<file path="config.mk">
export PLATFORM = ihp-sg13g2
export DESIGN_NAME = cla_seq_addsub
export DESIGN_NICKNAME = d
export VERILOG_FILES = /design/src/rtl/cla_seq_addsub.sv
export SDC_FILE = /design/constraint.sdc
export NUM_CORES = 1
export LEC_CHECK = 0
export CORE_MARGIN = 17
export CORE_UTILIZATION = 40
export CTS_CLUSTER_DIAMETER = 80
export DETAILED_ROUTE_END_ITERATION = 10
export DONT_BUFFER_PORTS = 1
export SYNTH_ARGS = -nofsm -noshare
export SYNTH_HDL_FRONTEND = slang
export SYNTH_SLANG_ARGS = --single-unit
</file>
<file path="constraint.sdc">
create_clock -name clk -period 1.88 [get_ports clk]
set_input_delay 0.094 -clock clk [delete_from_list [all_inputs] [get_ports clk]]
set_output_delay 0.094 -clock clk [all_outputs]
set_load 0.1 [all_outputs]
</file>
<file path="src/rtl/cla_seq_addsub.sv">
// Sequential adder/subtractor: one 4-bit carry-lookahead slice per cycle,
// walking the operand nibbles LSB first. Results hold until the next completion.
module cla_seq_addsub #(
  parameter int unsigned WIDTH = 16
) (
  input  logic             clk,
  input  logic             rst_n,
  input  logic             start,
  input  logic             sub,
  input  logic [WIDTH-1:0] a,
  input  logic [WIDTH-1:0] b,
  output logic             busy,
  output logic             done,
  output logic [WIDTH-1:0] result,
  output logic             c_out,
  output logic             ovf,
  output logic             zero
);

  localparam int unsigned NIB = WIDTH / 4;
  localparam int unsigned IW  = (NIB > 1) ? $clog2(NIB) : 1;

  typedef enum logic [1:0] {IDLE, CALC, DONE} state_t;

  state_t           state_q, state_d;
  logic [WIDTH-1:0] opa_q, opa_d;
  logic [WIDTH-1:0] opb_q, opb_d;
  logic [WIDTH-1:0] work_q, work_d;
  logic [WIDTH-1:0] result_q, result_d;
  logic [IW-1:0]    idx_q, idx_d;
  logic             carry_q, carry_d;
  logic             c_out_q, c_out_d;
  logic             ovf_q, ovf_d;
  logic             zero_q, zero_d;

  logic [IW+1:0]    bofs;
  logic [3:0]       na, nb, g, p, s;
  logic [4:0]       c;

  // Carry-lookahead slice on the nibble selected by idx_q
  always_comb begin
    bofs = {idx_q, 2'b00};
    na   = opa_q[bofs +: 4];
    nb   = opb_q[bofs +: 4];
    g    = na & nb;
    p    = na ^ nb;
    c[0] = carry_q;
    c[1] = g[0] | (p[0] & c[0]);
    c[2] = g[1] | (p[1] & g[0]) | (p[1] & p[0] & c[0]);
    c[3] = g[2] | (p[2] & g[1]) | (p[2] & p[1] & g[0]) | (p[2] & p[1] & p[0] & c[0]);
    c[4] = g[3] | (p[3] & g[2]) | (p[3] & p[2] & g[1]) | (p[3] & p[2] & p[1] & g[0])
         | (p[3] & p[2] & p[1] & p[0] & c[0]);
    s    = p ^ c[3:0];
  end

  always_comb begin
    state_d  = state_q;
    opa_d    = opa_q;
    opb_d    = opb_q;
    work_d   = work_q;
    result_d = result_q;
    idx_d    = idx_q;
    carry_d  = carry_q;
    c_out_d  = c_out_q;
    ovf_d    = ovf_q;
    zero_d   = zero_q;
    unique case (state_q)
      IDLE: begin
        if (start) begin
          opa_d   = a;
          opb_d   = b ^ {WIDTH{sub}};
          carry_d = sub;
          idx_d   = '0;
          work_d  = '0;
          state_d = CALC;
        end
      end
      CALC: begin
        work_d[bofs +: 4] = s;
        carry_d           = c[4];
        if (idx_q == IW'(NIB - 1)) begin
          // Final nibble: its internal carries give the sign-bit overflow
          idx_d    = '0;
          result_d = work_d;
          c_out_d  = c[4];
          ovf_d    = c[3] ^ c[4];
          zero_d   = (work_d == '0);
          state_d  = DONE;
        end else begin
          idx_d = idx_q + IW'(1);
        end
      end
      DONE: state_d = IDLE;
      default: state_d = IDLE;
    endcase
  end

  always_ff @(posedge clk or negedge rst_n) begin
    if (!rst_n) begin
      state_q  <= IDLE;
      opa_q    <= '0;
      opb_q    <= '0;
      work_q   <= '0;
      result_q <= '0;
      idx_q    <= '0;
      carry_q  <= 1'b0;
      c_out_q  <= 1'b0;
      ovf_q    <= 1'b0;
      zero_q   <= 1'b0;
    end else begin
      state_q  <= state_d;
      opa_q    <= opa_d;
      opb_q    <= opb_d;
      work_q   <= work_d;
      result_q <= result_d;
      idx_q    <= idx_d;
      carry_q  <= carry_d;
      c_out_q  <= c_out_d;
      ovf_q    <= ovf_d;
      zero_q   <= zero_d;
    end
  end

  assign busy   = (state_q != IDLE);
  assign done   = (state_q == DONE);
  assign result = result_q;
  assign c_out  = c_out_q;
  assign ovf    = ovf_q;
  assign zero   = zero_q;

endmodule
</file>
* Yosys cells after proc, flatten, opt, wreduce, memory -nomap -nowiden *
Index checks and enable logic that the tools add are counted.

cells by class
  multiplexer cells = 11
  shift operators = 4
  add/subtract/negate cells = 2
  reduce and logical (&&, ||, !) cells = 8
  equality and inequality tests = 5
  bitwise gates (word level) = 31

operators with widths
  cell                                                   number
  case mux 16 bit (2 select lines)                       1
  indexed part select 16 x 5 -> 4 bit                    2
  AND 1 bit                                              16
  bitwise mux 16 bit                                     1
  zero test 16 bit                                       1
  two-way mux 16 bit                                     1
  variable shift 4 x 6 -> 16 bit (first input constant)  1
  indexed part select 4 x 6 -> 16 bit                    1
  XOR 16 bit                                             1
  OR 1 bit                                               10
  two-way mux 2 bit                                      4
  case mux 2 bit (2 select lines)                        2
  AND reduction 2 bit                                    4
  XOR 4 bit                                              2
  negation 4 -> 6 bit                                    1
  AND 4 bit                                              1
  == test 2 bit (second input constant)                  2
  != test 2 bit (second input constant)                  2
  nonzero test 2 bit                                     2
  adder 2 x 1 -> 2 bit (second input constant)           1
  == test 2 x 1 -> 1 bit (second input constant)         1
  zero test 2 bit                                        1
  case mux 1 bit (2 select lines)                        1
  two-way mux 1 bit                                      1
  XOR 1 bit                                              1

word-level totals
  input port bits = 36
  bits in registers = 72

* Longest topological paths before layout *
Gate-level depths: netlist of run 1.

  depth after elaboration = 10
  mapped depth = 9
  gate-level depth less buffers = 7

* Worst setup path before layout of run 1 *
OpenSTA, ideal clock, no wires.

  path kind = reg-to-reg
  start = reg idx_q[0]
  end = reg zero_q (netlist: zero)
  path slack = 531 ps
  data arrival time = 1231 ps
  stages on the path, launching flop included = 9
  library setup time = 118 ps
  cells stage by stage = dfrbpq_1 buf_8 mux4_1 o21ai_1 nand2_1 xnor2_1 o21ai_1 a21o_1 and3_1

on the way
  word-level cells in the longest chain between the ends = 10

ends and longest elaborated chain
  item                                                        line    source
  start, declared                                             30      logic [IW-1:0] idx_q, idx_d;
  start signal, assigned                                      116     idx_q <= idx_d;
  indexed part select 16 x 5 -> 4 bit (on tied branches)      43, 44
  XOR 4 bit / AND 4 bit (equally long branches)               46, 45
  AND 1 bit                                                   50      c[3] = g[2] | (p[2] & g[1]) | (p[2] & p[1] & g[0]) | (p[2] & p[1] & p[0] & c[0]);
  OR 1 bit / AND 1 bit (equally long branches) (2 in series)  50
  OR 1 bit                                                    50
  XOR 4 bit                                                   53      s = p ^ c[3:0];
  indexed part select 4 x 6 -> 16 bit                         79      work_d[bofs +: 4] = s;
  bitwise mux 16 bit                                          79
  zero test 16 bit                                            87      zero_d = (work_d == '0);
  end signal, assigned                                        120     zero_q <= zero_d;
  end, declared                                               34      logic zero_q, zero_d;

Several ways; a longest one is shown, not always the timed one.
A chain may end at the register's enable or synchronous reset.

* Worst setup path in the final report of run 1 *
  start = reg idx_q[1]
  end = reg result_q[15] (netlist: result[15])

on the way
  word-level cells in the longest chain between the ends = 9

ends and longest elaborated chain
  item                                                        line    source
  indexed part select 16 x 5 -> 4 bit (on tied branches)      43, 44
  XOR 4 bit / AND 4 bit (equally long branches)               46, 45
  AND 1 bit                                                   50
  OR 1 bit / AND 1 bit (equally long branches) (2 in series)  50
  OR 1 bit                                                    50
  XOR 4 bit                                                   53
  indexed part select 4 x 6 -> 16 bit                         79
  bitwise mux 16 bit                                          79
  end signal, assigned                                        115     result_q <= result_d;
  end, declared                                               29      logic [WIDTH-1:0] result_q, result_d;

Several ways; a longest one is shown, not always the timed one.

==> flow_metrics.env, run 1 <==
export IMPL_worstPathRequired_ns=2.09
export IMPL_p_per_area_nw_per_um2=972
export IMPL_clock_sinks=70
export IMPL_r2r_cells=7
export IMPL_fin_skew_ns=0.00522
export IMPL_antenna_left=0
export IMPL_syn_inst=308
export IMPL_portBuffers=0
export IMPL_yosysWarnings=1
export IMPL_intPower_mw=4.73
export IMPL_path_max_fanout=8
export IMPL_place_inst=314
export IMPL_r2r_end="result[15]"
export IMPL_ios=57
export IMPL_area_growth_pct=20.2
export IMPL_placementRows=32
export IMPL_dieArea_sq_um=25000
export IMPL_wl_metal3_um=4760
export IMPL_fin_nets=416
export IMPL_rsz0062_at_grt="no"
export IMPL_root_buffer="buf_4"
export IMPL_setup_violations=0
export IMPL_reg2reg_setup_slack_ns=0.23
export IMPL_post_drt_wl_per_cell_um=27.5
export IMPL_ys_seq_elements=70
export IMPL_drtIter0Drc=112
export IMPL_dr_pass1_iters=4
export IMPL_numCtsBuffers=17
export IMPL_num_vias=2430
export IMPL_maxCapViolCount=0
export IMPL_crit_path_start="idx_q[1]"
export IMPL_drive_gt1_share_pct=4.90
export IMPL_viasPerCell=6.26
export IMPL_syn_nets=344
export IMPL_timing_hold_violations_final=0
export IMPL_setup_tns_ns=0
export IMPL_dieWidth_um=158
export IMPL_ys_seq_area_share_pct=55.7
export IMPL_htreeDepth=4
export IMPL_antenna_cells=0
export IMPL_hold_depth=3
export IMPL_crit_path_max_incr_delay_ns=0.34
export IMPL_insertion_delay_ns=0.33
export IMPL_cts_buffer_depth=2
export IMPL_whs_ns=0.0433
export IMPL_slew_headroom_pct=82.0
export IMPL_start_kind="flop"
export IMPL_fp_dieH_um=158
export IMPL_syn_area_per_cell_sq_um=20.0
export IMPL_critical_path_top_delay_family="compound AO/OA/AOI/OAI gates"
export IMPL_max_freq_ghz=0.606
export IMPL_min_path_type="in -> reg"
export IMPL_swShare_pct=34.2
export IMPL_start_util_pct=41.3
export IMPL_overflow=0
export IMPL_p_clk_share_pct=14.8
export IMPL_final_cell_area_sq_um=7400
export IMPL_wl_metal4_um=184
export IMPL_worstPathCellList="mux4_1 > o21ai_1 > a21oi_1 > a21oi_2 > xnor2_1 > and2_1 > a21o_1"
export IMPL_cp_num_cells=7
export IMPL_taps=0
export IMPL_min_to="opb_q[12]"
export IMPL_hold_start="start"
export IMPL_netSwitchingPower_mw=2.46
export IMPL_grt_pass1_wl_um=17100
export IMPL_p_comb_share_pct=31.7
export IMPL_rr_startpoint="idx_q[1]"
export IMPL_critical_path_class="reg -> reg"
export IMPL_violations="max-fanout violations"
export IMPL_grt_max_degree=71
export IMPL_cts_tree="done"
export IMPL_grt_usage_pct=6.20
export IMPL_timing_critical_path_buf_inv=0
export IMPL_postRouteWirelength_um=10700
export IMPL_ys_types=26
export IMPL_slowest_stage="mux4_1"
export IMPL_fin_crit_ns=1.65
export IMPL_post_dp_cell_area_sq_um=6170
export IMPL_globalplace_congestion=0.513
export IMPL_status="finished with violations"
export IMPL_grt_pass1_vias=2636
export IMPL_dp_final_hpwl_um=7300
export IMPL_final_cells=388
export IMPL_core_area_sq_um=14900
export IMPL_drv_slew=0
export IMPL_drv_fanout=2
export IMPL_cp_arrival_ns=1.86
export IMPL_vdd_ir_drop_max_mv=9.16
export IMPL_power_frac_seq_pct=53.5
export IMPL_drc=0
export IMPL_postCtsSetupBuffers=0
export IMPL_antenna_found_initial=0
export IMPL_nFillCells=806
export IMPL_cts_clk_slew_worst_paths_ns=0.03
export IMPL_tightest_slew_ns=0.451
export IMPL_post_route_period_util_pct=87.7
export IMPL_netlist_area_sq_um=6160
export IMPL_endpoint_kind="flop"
export IMPL_p_leak_nw=530
export IMPL_wl_metal2_um=5720
[routing by layer]
layer | global-route usage (%) | share of wire, % | up-vias
Metal1 | - | - | 1285
Metal2 | 15.5 | 54 | 1091
Metal3 | 9.95 | 45 | 54
Metal4 | 0 | 1.7 | 0
Metal5 | 0 | 0 | -
[how the worst max path moves through the flow]
stage	end	slack [ns]
finish	result[15]	0.23
global route	result[15]	0.07
CTS	result[15]	0.25
detailed placement	result[15]	0.26
global placement	result[15]	0.31
floorplan	zero	0.53
[power by group through the flow]
stage / Combinational [mW] / Clock, mW / Sequential, mW
floorplan: 1.84 / 0 / 3.71
finish: 2.28 / 1.07 / 3.84
global placement: 2.12 / 0 / 3.87
CTS: 2.25 / 1.09 / 3.86
global route: 2.53 / 1.16 / 3.92
detailed placement: 2.16 / 0 / 3.88
[worst min-delay path, stage by stage]
cell,delay (ns)
nand2_1,0.09
nand2_1,0.09
o21ai_1,0.04
[synth_stat cells (all sizes together)]
master	n	area, sq um
nor2b	3	27.2
or2	2	18.1
a22oi	16	174
a21o	7	88.9
and3	1	12.7
nand3b	1	12.7
nor3	4	36.3
mux4	8	305
o21ai	38	345
nand2	40	290
a221oi	1	14.5
dfrbpq	70	3430
nand3	3	27.2
buf	18	167
nor4	1	10.9
xor2	3	43.5
xnor2	21	305
a21oi	5	50.8
inv	14	76.2
mux2	30	544
nand2b	9	81.6
and2	2	18.1
nor2	11	79.8
[kinds of logic (layout without fill, tap and decap cells)]
logic type | count (synthesis) | in the layout | synth area share, %
xor gates and xnor gates | 24 | 24 | 5.66
and+or+nand+nor | 77 | 77 | 9.99
AOI/OAI and AO/OA | 67 | 67 | 10.9
DFF | 70 | 70 | 55.7
buffers and inverters | 32 | 112 | 3.95
muxes | 38 | 38 | 13.8
[registers in the layout (all words and copies together) (netlist names)]
| register | flops |
|---|---|
| carry_q | 1 |
| work_q | 14 |
| opb_q | 16 |
| c_out | 1 |
| zero | 1 |
| state_q | 2 |
| ovf | 1 |
| idx_q | 2 |
| opa_q | 16 |
| result | 16 |
[cell usage in the layout (no fill, tap or decap)]
cell | netlist | layout
nor2_1 | 11 | 11
xor2_1 | 3 | 3
buf_16 | 0 | 1
dlygate4sd3_1 | 0 | 45
nand2_1 | 40 | 40
nand2b_1 | 9 | 9
nor3_1 | 4 | 4
dfrbpq_1 | 70 | 70
mux4_1 | 8 | 8
a21o_1 | 7 | 7
and3_1 | 1 | 1
or2_1 | 2 | 2
nor2b_1 | 3 | 3
nand3b_1 | 1 | 1
inv_1 | 14 | 24
nand3_1 | 3 | 3
nor4_1 | 1 | 1
buf_8 | 2 | 16
mux2_1 | 30 | 30
buf_4 | 0 | 1
a21oi_1 | 4 | 4
a21oi_2 | 1 | 1
a221oi_1 | 1 | 1
and2_1 | 2 | 2
a22oi_1 | 16 | 16
buf_1 | 14 | 25
xnor2_1 | 21 | 21
o21ai_1 | 38 | 38
[through the flow]
| step | setup slack, ns | util, % | power [mW] |
|---|---|---|---|
| finish | 0.231 | 49.6 | 7.19 |
| global route | 0.0722 | 49.6 | 7.61 |
| CTS | 0.249 | 49.1 | 7.20 |
| detailed placement | 0.258 | 41.3 | 6.04 |
| global placement | 0.313 | 41.3 | 5.99 |
| floorplan | 0.531 | - | 5.54 |
[final cells by class]
type | instances | area [sq um] | share of cell area (%)
Clock buffer | 17 | 392 | 5.30
Multi-Input combinational cell | 206 | 2490 | 33.6
Sequential cell | 70 | 3430 | 46.3
Inverter | 14 | 76.2 | 1.03
Timing Repair Buffer | 71 | 962 | 13.0
Clock inverter | 10 | 54.4 | 0.736
[timing repair]
action	in CTS	in global routing
endpoints found under the hold margin	104	70
hold buffers	44	2
resized for setup	0	0
No activity file was read; power rests on OpenSTA's default activity.
==> run 2, diff against run 1 <==
- ABC_AREA: unset -> 1
- CELL_PAD_IN_SITES_DETAIL_PLACEMENT: unset -> 0
- CELL_PAD_IN_SITES_GLOBAL_PLACEMENT: unset -> 2
- CORE_UTILIZATION: 40 -> 41
- PLACE_DENSITY_LB_ADDON: unset -> 0.1
==> run 2 against run 1 <==
Against the previous run: the flow still finishes with violations (max-fanout violations); final area rose by 3.8%; worst hold slack gained 0.021 ns; first-iteration DRC count rose by 31%; critical path type unchanged.
==> flow_metrics.env, run 2 <==
export IMPL_insertion_delay_ns=0.34
export IMPL_grt_pass1_vias=3040
export IMPL_min_path_type="in -> reg"
export IMPL_portBuffers=0
export IMPL_dieWidth_um=159
export IMPL_yosysMostFrequentCell="nand2_1"
export IMPL_drv_slew=0
export IMPL_grt_pass1_wl_um=20100
export IMPL_clock_sinks=71
export IMPL_total_power_mw=7.48
export IMPL_maxCapViolCount=0
export IMPL_drc=0
export IMPL_final_cell_area_sq_um=7680
export IMPL_yosysWarnings=1
export IMPL_dp_final_hpwl_um=9140
export IMPL_root_buffer="buf_4"
export IMPL_syn_area_per_cell_sq_um=16.4
export IMPL_start_util_pct=42.7
export IMPL_syn_nets=430
export IMPL_worstPathRequired_ns=2.10
export IMPL_p_per_area_nw_per_um2=973
export IMPL_cts_clk_slew_worst_paths_ns=0.04
export IMPL_status="finished with violations"
export IMPL_post_drt_wl_per_cell_um=26.8
export IMPL_cp_arrival_ns=1.89
export IMPL_antenna_found_initial=0
export IMPL_start_kind="flop"
export IMPL_synth_top_area_cell="dfrbpq_1"
export IMPL_ys_types=27
export IMPL_fin_nets=503
export IMPL_antenna_cells=0
export IMPL_synth_top_area_share_pct=53.9
export IMPL_final_common_cell="nand2_1"
export IMPL_antenna_left=0
export IMPL_final_cell_mix="77 x nand2_1, 69 x dfrbpq_1, 44 x dlygate4sd3_1"
export IMPL_ys_seq_elements=71
export IMPL_ys_seq_area_share_pct=53.9
export IMPL_dr_pass1_iters=4
export IMPL_utilization_pct=50.9
export IMPL_post_route_period_util_pct=89.1
export IMPL_endpoint_kind="flop"
export IMPL_cts_buffer_depth=2
export IMPL_violations="max-fanout violations"
export IMPL_globalplace_congestion=0.498
export IMPL_num_vias=2801
export IMPL_fin_crit_ns=1.67
export IMPL_place_inst=401
export IMPL_ios=57
export IMPL_setup_violations=0
export IMPL_max_freq_ghz=0.597
export IMPL_slew_headroom_pct=81.2
export IMPL_cts_tree="done"
export IMPL_core_area_sq_um=15100
export IMPL_vdd_ir_drop_max_mv=32.7
export IMPL_timing_hold_violations_final=0
export IMPL_yosys_top_cells_count="77 x nand2_1, 71 x dfrbpq_1, 38 x nor2_1"
export IMPL_grt_max_degree=72
export IMPL_ys_flop_type="dfrbpq_1"
export IMPL_worst_slack_ns=0.205
export IMPL_grt_usage_pct=7.13
export IMPL_path_max_fanout=6
export IMPL_rsz0062_at_grt="no"
export IMPL_overflow=0
export IMPL_viasPerCell=5.91
export IMPL_critical_path_class="reg -> reg"
export IMPL_fin_skew_ns=0.00741
export IMPL_p_leak_nw=513
export IMPL_syn_inst=394
export IMPL_netlist_area_sq_um=6450
export IMPL_dieArea_sq_um=25400
export IMPL_final_cells=474
export IMPL_ys_top_cells_by_area="dfrbpq_1 54%, nand2_1 8.7%, o21ai_1 5.2%"
export IMPL_tightest_slew_ns=0.470
export IMPL_drtIter0Drc=147
export IMPL_htreeDepth=4
export IMPL_area_growth_pct=19.1
export IMPL_post_place_ws_ns=0.137
export IMPL_taps=0
export IMPL_whs_ns=0.0638
export IMPL_numCtsBuffers=17
export IMPL_placementRows=32
export IMPL_fp_dieH_um=159
export IMPL_setup_tns_ns=0
export IMPL_post_dp_cell_area_sq_um=6460
export IMPL_drive_gt1_share_pct=10.1
export IMPL_drv_fanout=2
export IMPL_postRouteWirelength_um=12700
## run 2: cell types whose count changed after synthesis, sizes merged, moves of 13 or more
cell / change
inv: +21
a21oi: +21
nor2: +32
mux2: -13
nand3: +17
nand2: +48
## run 2: path summary, 6_finish.rpt
path,start,endpoint,slack [ns],cells after the start
max,idx_q[0],zero,0.21,15
min,start,work_q[6],0.06,3
max reg2reg,idx_q[0],zero,0.21,15
min reg2reg,work_q[1],work_q[1],0.30,2
max in group asynchronous,rst_n,work_q[14],1.37,2
min in group asynchronous,rst_n,opb_q[11],0.48,2
## run 2: cell families (layout without fill, tap and decap cells)
group	count (synthesis)	count (layout)	share of synthesized area, %
mux	17	17	4.78
buf+inv	53	133	6.05
xor+xnor	21	21	4.73
compound gates	70	70	10.4
simple gates	162	162	20.1
flops	71	71	53.9
## run 2: cell type report
type,count,area [sq um]
clock inverter,9,49.0
fill,865,7410
multi-input combinational,270,2580
clock buffer,17,392
sequential,71,3480
timing repair buffer,72,969
inverter,35,210
## run 2: repair_timing
action | in CTS | in global routing
setup endpoints to repair | 0 | 4
setup buffers | 0 | 2
gates resized for setup | 0 | 2
endpoints found under the hold margin | 104 | 71
hold buffers | 43 | 2
## run 2: layer usage
layer | GRT usage [%] | routed length, um
Metal4 | 0 | 123
Metal3 | 11.3 | 5550
Metal2 | 18.1 | 7030
Metal5 | 0 | 0
## run 2: worst max-delay path, stage by stage (launching register included)
cell	delay (ns)
dfrbpq_2	0.24
inv_4	0.05
nand2_2	0.06
inv_2	0.07
nand2_1	0.04
nand2_1	0.07
nor2_2	0.10
xnor2_1	0.14
o21ai_1	0.14
nand2_2	0.12
nand2_2	0.11
a21oi_2	0.10
nor2_1	0.09
nor2b_2	0.12
nand3_1	0.07
nand2_1	0.04
## run 2: report_power, final
part	internal (mW)	switching (mW)	total, mW
clock	0.655	0.432	1.09
sequential	2.97	0.841	3.81
combinational	0.971	1.61	2.58
total	4.59	2.89	7.48
